[config.mk]
export PLATFORM = asap7
export DESIGN_NAME = ps2_host_tx
export DESIGN_NICKNAME = d
export VERILOG_FILES = /design/src/rtl/ps2_pkg.sv /design/src/rtl/ps2_line_sync.sv /design/src/rtl/ps2_host_tx.sv
export SDC_FILE = /design/constraint.sdc
export NUM_CORES = 1
export LEC_CHECK = 0
export BUFFER_PORTS_ARGS = -buffer_cell BUFx2_ASAP7_75t_R
export CORE_MARGIN = 2
export CORE_UTILIZATION = 30
export CORNER = BC
export DETAILED_ROUTE_END_ITERATION = 12
export PLACE_DENSITY = 0.56
export SLEW_MARGIN = 20
export SYNTH_ARGS = -nofsm -noshare
export SYNTH_HDL_FRONTEND = slang
export SYNTH_SLANG_ARGS = --single-unit
[constraint.sdc]
# times in ps, capacitances in fF
create_clock -name clk -period 760 [get_ports clk]
set_input_delay 152 -clock clk [delete_from_list [all_inputs] [get_ports clk]]
set_output_delay 152 -clock clk [all_outputs]
set_load 1 [all_outputs]
[src/rtl/ps2_pkg.sv]
// Shared PS/2 definitions: transmitter state encoding, frame constants,
// common command bytes and the odd-parity helper.
package ps2_pkg;

   typedef enum logic [2:0] {
      IDLE      = 3'd0,
      INHIBIT   = 3'd1,
      REQ       = 3'd2,
      SHIFT     = 3'd3,
      ACK       = 3'd4,
      WAIT_IDLE = 3'd5
   } ps2_state_e;

   localparam int unsigned PS2_FRAME_FALLS = 11;
   localparam int unsigned PS2_MAX_RETRY   = 2;

   localparam logic [7:0] PS2_CMD_SET_LED = 8'hED;
   localparam logic [7:0] PS2_CMD_RESET   = 8'hFF;
   localparam logic [7:0] PS2_ACK_BYTE    = 8'hFA;

   function automatic logic odd_parity(input logic [7:0] d);
      return ~^d;
   endfunction

endpackage

[src/rtl/ps2_line_sync.sv]
// Two-flop synchroniser for a raw PS/2 line plus a falling-edge strobe on
// the synchronised value. Lines idle high, so all flops reset to 1.
module ps2_line_sync (
   input  logic clk,
   input  logic rst,
   input  logic line,
   output logic synced,
   output logic fall_c
);

   logic meta;
   logic prev;

   always_ff @(posedge clk or negedge rst) begin
      if (!rst) begin
         meta   <= 1'b1;
         synced <= 1'b1;
         prev   <= 1'b1;
      end else begin
         meta   <= line;
         synced <= meta;
         prev   <= synced;
      end
   end

   assign fall_c = prev & ~synced;

endmodule

[src/rtl/ps2_host_tx.sv]
// PS/2 host-to-device command transmitter driving open-drain pull-low enables.
// Define PS2_TX_RESEND_EN to retry failed frames up to PS2_MAX_RETRY times.
module ps2_host_tx #(
   parameter int unsigned INHIBIT_CYCLES = 10000,
   parameter int unsigned TIMEOUT_CYCLES = 2000000
) (
   input  logic       clk,
   input  logic       rst,
   input  logic [7:0] tx_data,
   input  logic       tx_valid,
   output logic       tx_ready,
   output logic       tx_done,
   output logic       tx_err,
   input  logic       kbclk,
   input  logic       kb,
   output logic       kbclk_oe,
   output logic       kb_oe
);
   import ps2_pkg::*;

   localparam int unsigned INH_W = (INHIBIT_CYCLES > 1) ? $clog2(INHIBIT_CYCLES) : 1;
   localparam int unsigned TO_W  = (TIMEOUT_CYCLES > 1) ? $clog2(TIMEOUT_CYCLES) : 1;
   localparam logic [INH_W-1:0] INH_LAST = INH_W'(INHIBIT_CYCLES - 1);
   localparam logic [TO_W-1:0]  TO_LAST  = TO_W'(TIMEOUT_CYCLES - 1);

   ps2_state_e       state, state_nxt;
   logic [INH_W-1:0] inh_cnt, inh_nxt;
   logic [TO_W-1:0]  to_cnt, to_nxt;
   logic [3:0]       bit_cnt, bit_nxt;
   logic [7:0]       data_q, data_nxt;
   logic             par_q, par_nxt;
   logic             nack_q, nack_nxt;
   logic             ready_nxt, done_nxt, err_nxt, kbclk_oe_nxt, kb_oe_nxt;
   logic             fail, running, retry_ok_c;
   logic             kbclk_sync, kbclk_fall_c;
   logic             kb_meta, kb_sync;
   logic [15:0]      frame_c;

   ps2_line_sync u_kbclk_sync (
      .clk    (clk),
      .rst    (rst),
      .line   (kbclk),
      .synced (kbclk_sync),
      .fall_c (kbclk_fall_c)
   );

   // The data line only needs synchronising; its edges are never used.
   always_ff @(posedge clk or negedge rst) begin
      if (!rst) begin
         kb_meta <= 1'b1;
         kb_sync <= 1'b1;
      end else begin
         kb_meta <= kb;
         kb_sync <= kb_meta;
      end
   end

   // Bit presented after fall n+1: data LSB first, parity, then stop (released).
   assign frame_c = {6'h3F, 1'b1, par_q, data_q};

`ifdef PS2_TX_RESEND_EN
   logic [1:0] retry_cnt;

   assign retry_ok_c = (retry_cnt < 2'(PS2_MAX_RETRY));

   // Any entry into INHIBIT from outside IDLE is a retry.
   always_ff @(posedge clk or negedge rst) begin
      if (!rst) begin
         retry_cnt <= '0;
      end else if (state == IDLE) begin
         retry_cnt <= '0;
      end else if ((state_nxt == INHIBIT) && (state != INHIBIT)) begin
         retry_cnt <= retry_cnt + 2'd1;
      end
   end
`else
   assign retry_ok_c = 1'b0;
`endif

   always_comb begin
      state_nxt = state;
      inh_nxt   = inh_cnt;
      bit_nxt   = bit_cnt;
      data_nxt  = data_q;
      par_nxt   = par_q;
      nack_nxt  = nack_q;
      kb_oe_nxt = kb_oe;
      done_nxt  = 1'b0;
      err_nxt   = 1'b0;
      fail      = 1'b0;
      running   = state inside {REQ, SHIFT, ACK, WAIT_IDLE};

      case (state)
         IDLE: begin
            inh_nxt = '0;
            if (tx_valid && tx_ready) begin
               data_nxt  = tx_data;
               par_nxt   = odd_parity(tx_data);
               state_nxt = INHIBIT;
            end
         end
         INHIBIT: begin
            if (inh_cnt == INH_LAST) begin
               bit_nxt   = '0;
               state_nxt = REQ;
            end else begin
               inh_nxt = inh_cnt + INH_W'(1);
            end
         end
         REQ, SHIFT: begin
            if (kbclk_fall_c) begin
               bit_nxt   = bit_cnt + 4'd1;
               kb_oe_nxt = ~frame_c[bit_cnt];
               state_nxt = (bit_cnt == 4'd9) ? ACK : SHIFT;
            end else if (to_cnt == TO_LAST) begin
               fail = 1'b1;
            end
         end
         ACK: begin
            if (kbclk_fall_c) begin
               nack_nxt  = kb_sync;
               bit_nxt   = 4'(PS2_FRAME_FALLS);
               state_nxt = WAIT_IDLE;
            end else if (to_cnt == TO_LAST) begin
               fail = 1'b1;
            end
         end
         WAIT_IDLE: begin
            if (kbclk_sync && kb_sync) begin
               if (nack_q) begin
                  fail = 1'b1;
               end else begin
                  done_nxt  = 1'b1;
                  state_nxt = IDLE;
               end
            end else if (to_cnt == TO_LAST) begin
               fail = 1'b1;
            end
         end
         default: state_nxt = IDLE;
      endcase

      if (fail) begin
         if (retry_ok_c) begin
            state_nxt = INHIBIT;
            inh_nxt   = '0;
         end else begin
            state_nxt = IDLE;
            err_nxt   = 1'b1;
         end
      end

      // Line enables follow the state being entered; data leads the clock release by one cycle.
      kbclk_oe_nxt = (state_nxt == INHIBIT);
      if (state_nxt == INHIBIT) begin
         kb_oe_nxt = (inh_nxt == INH_LAST);
      end else if (state_nxt == REQ) begin
         kb_oe_nxt = 1'b1;
      end else if (state_nxt == IDLE) begin
         kb_oe_nxt = 1'b0;
      end
      ready_nxt = (state_nxt == IDLE);

      if (kbclk_fall_c || (state_nxt != state)) begin
         to_nxt = '0;
      end else if (running && (to_cnt != TO_LAST)) begin
         to_nxt = to_cnt + TO_W'(1);
      end else begin
         to_nxt = to_cnt;
      end
   end

   always_ff @(posedge clk or negedge rst) begin
      if (!rst) begin
         state    <= IDLE;
         inh_cnt  <= '0;
         to_cnt   <= '0;
         bit_cnt  <= '0;
         data_q   <= '0;
         par_q    <= 1'b0;
         nack_q   <= 1'b0;
         tx_ready <= 1'b1;
         tx_done  <= 1'b0;
         tx_err   <= 1'b0;
         kbclk_oe <= 1'b0;
         kb_oe    <= 1'b0;
      end else begin
         state    <= state_nxt;
         inh_cnt  <= inh_nxt;
         to_cnt   <= to_nxt;
         bit_cnt  <= bit_nxt;
         data_q   <= data_nxt;
         par_q    <= par_nxt;
         nack_q   <= nack_nxt;
         tx_ready <= ready_nxt;
         tx_done  <= done_nxt;
         tx_err   <= err_nxt;
         kbclk_oe <= kbclk_oe_nxt;
         kb_oe    <= kb_oe_nxt;
      end
   end

endmodule

**Yosys cells after proc, flatten, opt, wreduce, memory -nomap -nowiden**

Cells that the tools add are included.
Widths: inputs -> output; s select.

- Register bits after elaboration: 62
- Output and inout bits: 5
- Logic and storage cells: 91
- Input port bits: 13

- Multiplexer cells: 33
- Bitwise operators: 3
- Reduce and logical (&&, ||, !) cells: 18
- Eq/ne operators: 16
- Add/sub/neg operators: 3
- $lt $le $gt $ge: 1

Operators with widths:

| operator | count |
|---|---|
| $mux 21 | 2 |
| $eq 14x14->1 const B | 2 |
| $pmux 14 s2 | 1 |
| $mux 3 | 8 |
| $add 21x1->21 const B | 1 |
| $eq 21x21->1 const B | 1 |
| $ne 21x21->1 const B | 1 |
| $pmux 3 s5 | 1 |
| $add 14x1->14 const B | 1 |
| $mux 1 | 14 |
| $mux 14 | 1 |
| $mux 4 | 3 |
| $pmux 4 s3 | 1 |
| $reduce_bool 4->1 | 3 |
| $eq 3x2->1 const B | 3 |
| $reduce_xnor 8->1 | 1 |
| $eq 3x1->1 const B | 2 |
| $eq 3x3->1 const B | 2 |
| $logic_not 3->1 | 2 |
| $ne 2x2->1 const B | 3 |
| $reduce_and 2->1 | 3 |
| $lt 4x5->1 const B | 1 |
| $add 4x1->4 const B | 1 |
| $bmux 1 s4 | 1 |
| 12 further kinds | 15 |

**Longest topological paths before layout**

Gate-level depths: netlist (run 1).

- Word-level depth: 9
- Depth in mapped cells: 11
- Mapped depth without buffers: 9

**Cells and area by module**

From an unflattened synthesis (run 1), not the netlist that was laid out.

- Cells, all modules: 375
- Area, all modules: 54.208 µm²

By module, submodules not included:

| module | sequential area each (µm²) | area each (µm²) | instances | cells an instance |
|---|---|---|---|---|
| ps2_host_tx | 22.366 | 52.750 | 1 | 368 |
| ps2_line_sync | 1.137 | 1.458 | 1 | 7 |

**Worst setup path before layout (run 1)**

No wires, ideal clock.

- Path type: input to register
- From: input port tx_valid
- To: register to_cnt[10]
- Data required time: 745.1 ps
- Buffers on the path: 2
- Slack: 419.5 ps
- Arrival time: 325.6 ps
- Cell stages on the path: 9
- Cell sequence: INVx1 OR3x1 BUFx3 OA211x2 NAND3x2 NAND2x2 XNOR2x2 BUFx2 AND4x2

- Longest elaborated chain between the ends: 7
- Elaborated cells on any way between the ends: 8

Ends and longest elaborated chain:

| what | line | source |
|---|---|---|
| start, declared | ps2_host_tx.sv:10 | `input logic tx_valid,` |
| $logic_and 1x1->1 (*) | ps2_host_tx.sv:96 | `if (tx_valid && tx_ready) begin` |
| $mux 3 (*) | ps2_host_tx.sv:96 |  |
| $pmux 3 s5 (*) | ps2_host_tx.sv:93 | `case (state)` |
| $mux 3 (*) | ps2_host_tx.sv:143 | `if (fail) begin` |
| $ne 3x3->1 (*) | ps2_host_tx.sv:164 | `if (kbclk_fall_c \|\| (state_nxt != state)) begin` |
| $logic_or 1x1->1 (*) | ps2_host_tx.sv:164 |  |
| $mux 21 / $reduce_bool 2->1 (equally long branches) | - |  |
| end signal, assigned | ps2_host_tx.sv:190 | `to_cnt <= to_nxt;` |
| end, declared | ps2_host_tx.sv:28 | `logic [TO_W-1:0] to_cnt, to_nxt;` |

Every way passes the cells marked *; elsewhere a longest branch is shown, timed or not.
A chain may end at the register's enable or synchronous reset.

**Final worst setup path (run 1)**

- From: input port tx_valid
- To: register to_cnt[14]

Same word-level chain as after synthesis.

==> results of run 1 <==
-- area by class of cell --
cell class                      count  area (µm²)  share of cell area [%]
Timing Repair Buffer               18        1.33                    2.18
Multi-Input combinational cell    250        26.6                    43.7
Tap cell                           96        2.80                    4.61
Tie cell                           62        2.71                    4.47
Clock buffer                       14        1.75                    2.88
Sequential cell                    62        23.5                    38.7
Inverter                           45        2.08                    3.43
-- layer usage --
layer  track usage (%)  part of all wire, %  up-vias
M1                   -                    -     1385
M2                9.49                   44     2008
M3                7.30                   46      135
M4                1.81                  6.5       32
M5                1.24                  3.1        4
M6                   0                    0        0
M7                   0                    0        -
-- power groups by stage --
stage               clock, mW  combinational [mW]  sequential, mW
detailed placement          0              0.0822           0.126
finish                 0.0981              0.0822           0.124
CTS                     0.100              0.0826           0.124
floorplan                   0              0.0818           0.118
global route            0.105              0.0864           0.125
global placement            0              0.0819           0.126
-- state kept, by name (all words and copies together), names as in the netlist, 3 cells and up --
register / flops
data_q: 8
state: 3
to_cnt: 21
bit_cnt: 4
inh_cnt: 14
-- path summary, 6_finish.rpt --
path,startpoint,to,slack [ps],cells past startpoint
min,kb_meta,kb_sync,32,1
min in group asynchronous,rst,inh_cnt[13],115,1
max reg2reg,state[2],to_cnt[14],391,7
min reg2reg,kb_meta,kb_sync,32,1
max,tx_valid,to_cnt[14],388,8
max in group asynchronous,rst,u_kbclk_sync.meta,537,2
-- cell families after synthesis --
| logic type | count (synthesis) | synth area share (%) |
|---|---|---|
| other | 1 | 0.0817 |
| flip-flops | 62 | 43.9 |
| buffers and inverters | 59 | 6.48 |
| AND/OR/NAND/NOR | 159 | 29.0 |
| AO/OA/AOI/OAI | 76 | 16.1 |
| XOR/XNOR | 15 | 4.49 |
-- metrics by stage --
stage | worst slack (ps) | cell area [µm²] | hold slack, ps | util (%)
global route | 381 | 60.7 | 33.4 | 35.3
floorplan | 419 | 56.2 | 30.8 | -
global placement | 349 | 59.0 | 31.6 | 34.3
finish | 388 | 60.7 | 32.1 | 35.3
CTS | 394 | 60.7 | 32.2 | 35.3
detailed placement | 347 | 59.0 | 31.8 | 34.3
-- Yosys cell counts (3+ instances only) --
master	count	share of area, %
OR4x1	6	1.1
AND2x2	11	1.8
AND4x1	9	1.7
AND3x1	16	2.6
OR2x2	13	2.1
XOR2x2	6	1.8
BUFx6f	4	1.1
DFFASRHQNx1	62	44
OA21x2	15	2.9
AND4x2	15	3.3
BUFx2	7	0.95
INVx1	42	3.4
XNOR2x2	9	2.7
OR3x1	28	4.6
AND5x1	3	0.65
NAND2x1	31	5.1
NOR2x1	11	1.8
AOI21x1	4	0.87
OAI21x1	16	3.5
AO21x1	25	4.1
OR5x1	8	1.7
OA211x2	4	0.87
==> run summary, run 1 <==
Setup repair after global routing left no endpoint under its margin. The total wirelength of the detailed-routed design came out at roughly 1000 µm. The clock tree synthesis step divided the H-tree into 3 levels. The routability-driven placement congestion ratio came out at 0.555. The critical path is of the in -> reg type.

The sequential fraction of design power came out at just over 40%. The initial utilization of the core area, before any placement, comes to between 30% and 40%. The transition time of the tightest slew-check pin came out at 115 ps.

The number of placed instances with taps included is between 500 and 600. Counting distinct cell types in the post-synthesis netlist gives 43. The synthesized design contains between 60 and 70 register bits.

18 I/O pins were placed. The mean instance size in the synthesized netlist is about 0.14 µm². For this design the total switching power over the nets is ~0.10 mW. Buffers inserted to repair hold after CTS numbered 0. The relative max-transition margin is roughly 64%. In this run the power density over the cells is about 5000 nW/µm².

The die footprint came out at 301 µm². The number of antenna diodes in the final layout is 0. Walking the worst path, the cells encountered are BUFx2, INVx1, OR3x1, OA211x2, NAND3x2, NAND2x2, XNOR2x2, AND4x2. The DRC violation count after routing came out at 0.

The aggregate negative setup slack came out at 0 ps. The combinational fraction of design power is 27.1%. The worst setup path is launched from a primary input. The clock power share is 32.3%.

For this run, the leading register cell type out of synthesis is DFFASRHQNx1. The routed length on M2 is 435 µm. The final worst-path cycle share is 49.0%.

Before antenna repair, the detailed router went through 3 iterations. Among all stages on the critical path, the largest delay is contributed by OR3x1. The horizontal die dimension is about 17 µm. The global-route congestion overflow total is 0. Net switching is roughly a third of the power. Across the VDD grid, the largest voltage drop is 1040 µV. The final layout contains 461 nets.

The post-detailed-route wirelength per cell is between 1.5 and 2 µm. The maximum number of pins on one net before global-route repair came out at 39. The number of pins exceeding their max-slew limit in the final report came to 0.

The clock buffer count from CTS is 9. The number of vias per cell after detailed routing is between 6 and 7. The wire length on M3 is around 450 µm.

The flow ran to the end, and the final reports show no timing, DRC or antenna violations. STA puts the critical path data required time at just under 800 ps. Among cell families on the critical path, the largest total delay comes from simple AND/OR/NAND/NOR gates.

For this run, the number of Yosys warnings is 1. Max-cap violations in this run came to 0. The worst endpoint data arrival time is between 400 and 500 ps. The final cell count without fillers is roughly 550. The buffer and inverter count on the worst path is 2. The later-pin clock latency in the skew report is ~47 ps. The path class of the tightest hold or removal check is reg -> reg. Measured along the y axis, the die boundary spans approximately 17 µm. Static timing analysis puts the maximum clock frequency at ~2700 MHz. The routed length on M4 is about 64 µm. The count of final hold-check violations came out at 0. The worst clock skew is 3.32 ps. The half-perimeter wire length after detailed placement is around 720 µm. The area growth from synthesis to layout is 13.4%. The count of clock tree sinks came out at 62. The cell-internal power is 0.200 mW. The CTS tree is built.

The initialized floorplan defines 48 standard-cell rows. The share of post-route cells with drive strength above 1 came out at about 26%. The number of fillers in the final layout is 825. The largest fanout on the critical path came out at 21. The number of global-route vias before repair came out at approximately 3.3k. The sequential fraction of the synthesis area is 43.9%. For this run, the slowest stage of the critical path takes 59 ps.

The count of instances resized after the clock tree is built is 0. The core footprint came out at between 150 and 200 µm². For this run, the total global-route usage over all layers was measured as under 10%. The leakage component of the power came out at between 20 and 30 nW.

STA classifies the critical path endpoint as a flip-flop. After synthesis, the share of flip-flops with an asynchronous set or reset is 100%. The maximum clock insertion buffer count is 2. In the layout the commonest cells are DFFASRHQNx1, TIEHIx1, INVx1. The post-CTS setup buffer count came out at 0.

The first global-routing pass estimated between 1500 and 2000 µm of wire. The post-route total power is 0.304 mW. The final-report setup violation count came out at 0.

The post-synthesis instance area came out at about 54 µm². The post-route antenna net violation count is 0. The first routing iteration left 98 violations.

The clock tree root driver cell is BUFx4. The count of buffers inserted at the top-level ports came out at 17. The synthesized netlist cell count is 372. The total vias in the final route came out at 3564. Subtracting the final worst setup slack from the clock period gives approximately 370 ps. The clock edge transition at the registers on the reported setup and hold paths is ~14 ps.
No activity file was read; power rests on OpenSTA's default activity.
==> inputs of run 2 (changes only) <==
==> constraint.sdc (replaced) <==
# times in ps, capacitances in fF
create_clock -name clk -period 370 [get_ports clk]
set_input_delay 74 -clock clk [delete_from_list [all_inputs] [get_ports clk]]
set_output_delay 74 -clock clk [all_outputs]
set_load 1 [all_outputs]
==> run summary, run 2 (synthesized netlist as in run 1, its figures left out) <==
The worst endpoint data arrival time came out at ~340 ps. The maximum clock insertion buffer count is 2. The required time at the endpoint of the critical path is just over 400 ps. The final-report setup violation count came out at 0. The share of post-route cells with drive strength above 1 is a little over a quarter. The number of violations of the max-capacitance limit came out at 0. The final critical path time including I/O delays and setup is 306 ps.

The run finished with clean final reports. In this run the power density over the cells is 10300 nW/µm². The floorplan step set the die width to about 17 µm. The total number of H-tree levels is 3.

The number of antenna diodes in the final layout is 0. From bottom edge to top edge, the die measures about 17 µm. The post-CTS setup buffer count is 0. The starting utilization of the core area is between 30% and 40%. The post-route total power came out at between 0.6 and 0.7 mW. The net count of the finished layout is about 460. The largest registers in the layout are to_cnt (21), inh_cnt (14), data_q (8). The later-pin clock latency in the skew report came out at ~46 ps.

The count of final hold-check violations came out at 0. The number of top-level design ports came out at 18. The post-route antenna net violation count came out at 0. In this run, the number of DRC markers left after iteration 0 of detailed routing was 92. Counting the buffers created by CTS gives 9. For this run, the top clock speed supported by timing is 3270 MHz. The die footprint came out at ~300 µm². The cell family contributing the most delay on the critical path is simple AND/OR/NAND/NOR gates. The core footprint is around 170 µm². The worst-case hold slack is between 20 and 30 ps.

The number of fillers in the final layout came out at between 800 and 900. The category of the worst setup path launch point is a flip-flop. The overall fraction of global-route tracks in use came out at roughly 4.1%. The buffer and inverter count on the worst path came out at 3. The number of flip-flops in the largest register is 21. For this run, design rule violations remaining after detail routing come to 0.

The aggregate negative setup slack is 0 ps. TritonCTS built the clock tree. The critical path is of the reg -> reg type. The tree is rooted in a BUFx4. Dividing the detail-routed via count by the number of cells gives ~6.5. Setup repair after global routing left no endpoint under its margin. The analysis attributes to cell leakage a power of about 30 nW. The worst clock skew is about 2.7 ps.

The number of global-route vias before repair is 3312. The maximum number of pins on one net before global-route repair came out at 39. The growth of design area from synthesis to finish came out at 13.7%. The register with the highest flop count is to_cnt. The transition time of the tightest slew-check pin is 148 ps. The clock edge transition at the registers on the reported setup and hold paths came out at roughly 15 ps. The count of buffers inserted at the top-level ports came out at 17. After layout, the worst path uses between 80% and 90% of the clock period.

The total wirelength of the detailed-routed design came out at 986 µm. At the end of routability-driven placement, the weighted congestion stood at approximately 0.55. The worst vdd rail ir drop is ~2600 µV.

The kind of path behind the tightest hold check is in -> reg. The number of pins exceeding their max-slew limit in the final report came to 0. The first detailed-routing pass ran for 4 iterations. The total vias in the final route came out at 3578. The first global-routing pass estimated 1620 µm of wire. The quantity of hold-fixing buffers added after cts came out at 0. The relative max-transition margin is 53.8%.

The half-perimeter wire length after detailed placement is around 740 µm. The endpoint type of the worst setup path is a flip-flop. The library cells used most frequently in the layout, excluding fill and tap cells, are DFFASRHQNx1, TIEHIx1, INVx1. The count of clock tree sinks came out at between 60 and 70. Of all nets on the critical path, the largest fanout is 21.

The largest individual stage delay along the critical path comes from the cell DFFASRHQNx1. In this design, the stage delay of the slowest critical-path cell is just under 70 ps. The global-route congestion overflow total is 0. The total number of placement rows is 48.

The critical path goes through INVx1, AND2x2, OA21x2, OAI21x1, INVx4, OR2x6, INVx5, OA221x2, AND4x2. After clock tree synthesis, the repair step resized 0 gates. After detailed routing, the average wire length per cell comes to 1.79 µm.
## run 2: metrics by stage
stage / instances / setup slack [ps] / area [µm²] / utilization [%]
5_1_grt: 550 / 55.6 / 60.9 / 35.4
3_3_place_gp: 534 / 76.3 / 59.1 / 34.3
6_report: 550 / 64.4 / 60.9 / 35.4
3_5_place_dp: 534 / 73.7 / 59.1 / 34.3
2_1_floorplan: 433 / 95.7 / 56.2 / -
4_1_cts: 550 / 70.3 / 60.9 / 35.4
## run 2: area by class of cell
type,count,area (µm²),area share [%]
multi-input cells,250,26.6,43.6
clock inverters,2,0.146,0.239
repair buffers,19,1.41,2.32
tie cells,62,2.71,4.45
inverters,45,2.08,3.42
flip-flops and latches,62,23.5,38.6
well taps,96,2.80,4.60
clock buffers,14,1.71,2.80
## run 2: routing by layer
| metal | part of all wire, % | GRT usage, % | wire length [µm] | vias up |
|---|---|---|---|---|
| M1 | - | - | - | 1389 |
| M2 | 42 | 9.55 | 417 | 2030 |
| M3 | 48 | 7.50 | 471 | 130 |
| M4 | 6.8 | 1.80 | 67 | 29 |
| M5 | 3.0 | 1.16 | 30 | 0 |
| M6 | 0 | 0 | 0 | 0 |
| M7 | 0 | 0 | 0 | - |
## run 2: power breakdown
part / leakage [nW] / total (mW) / internal (mW) / switching (mW)
sequential: 6.58 / 0.254 / 0.215 / 0.0391
clock: 1.48 / 0.206 / 0.116 / 0.0906
combinational: 21.6 / 0.169 / 0.0803 / 0.0883
## run 2: path summary, 6_finish.rpt
check                         start           to  slack [ps]  cells past startpoint
setup / recovery           state[1]    to_cnt[3]          64                      9
hold / removal                   kb      kb_meta          26                      1
setup reg to reg           state[1]    to_cnt[3]          64                      9
hold reg to reg             kb_meta      kb_sync          31                      1
max in group asynchronous       rst    to_cnt[6]         253                      2
min in group asynchronous       rst  inh_cnt[13]          46                      1
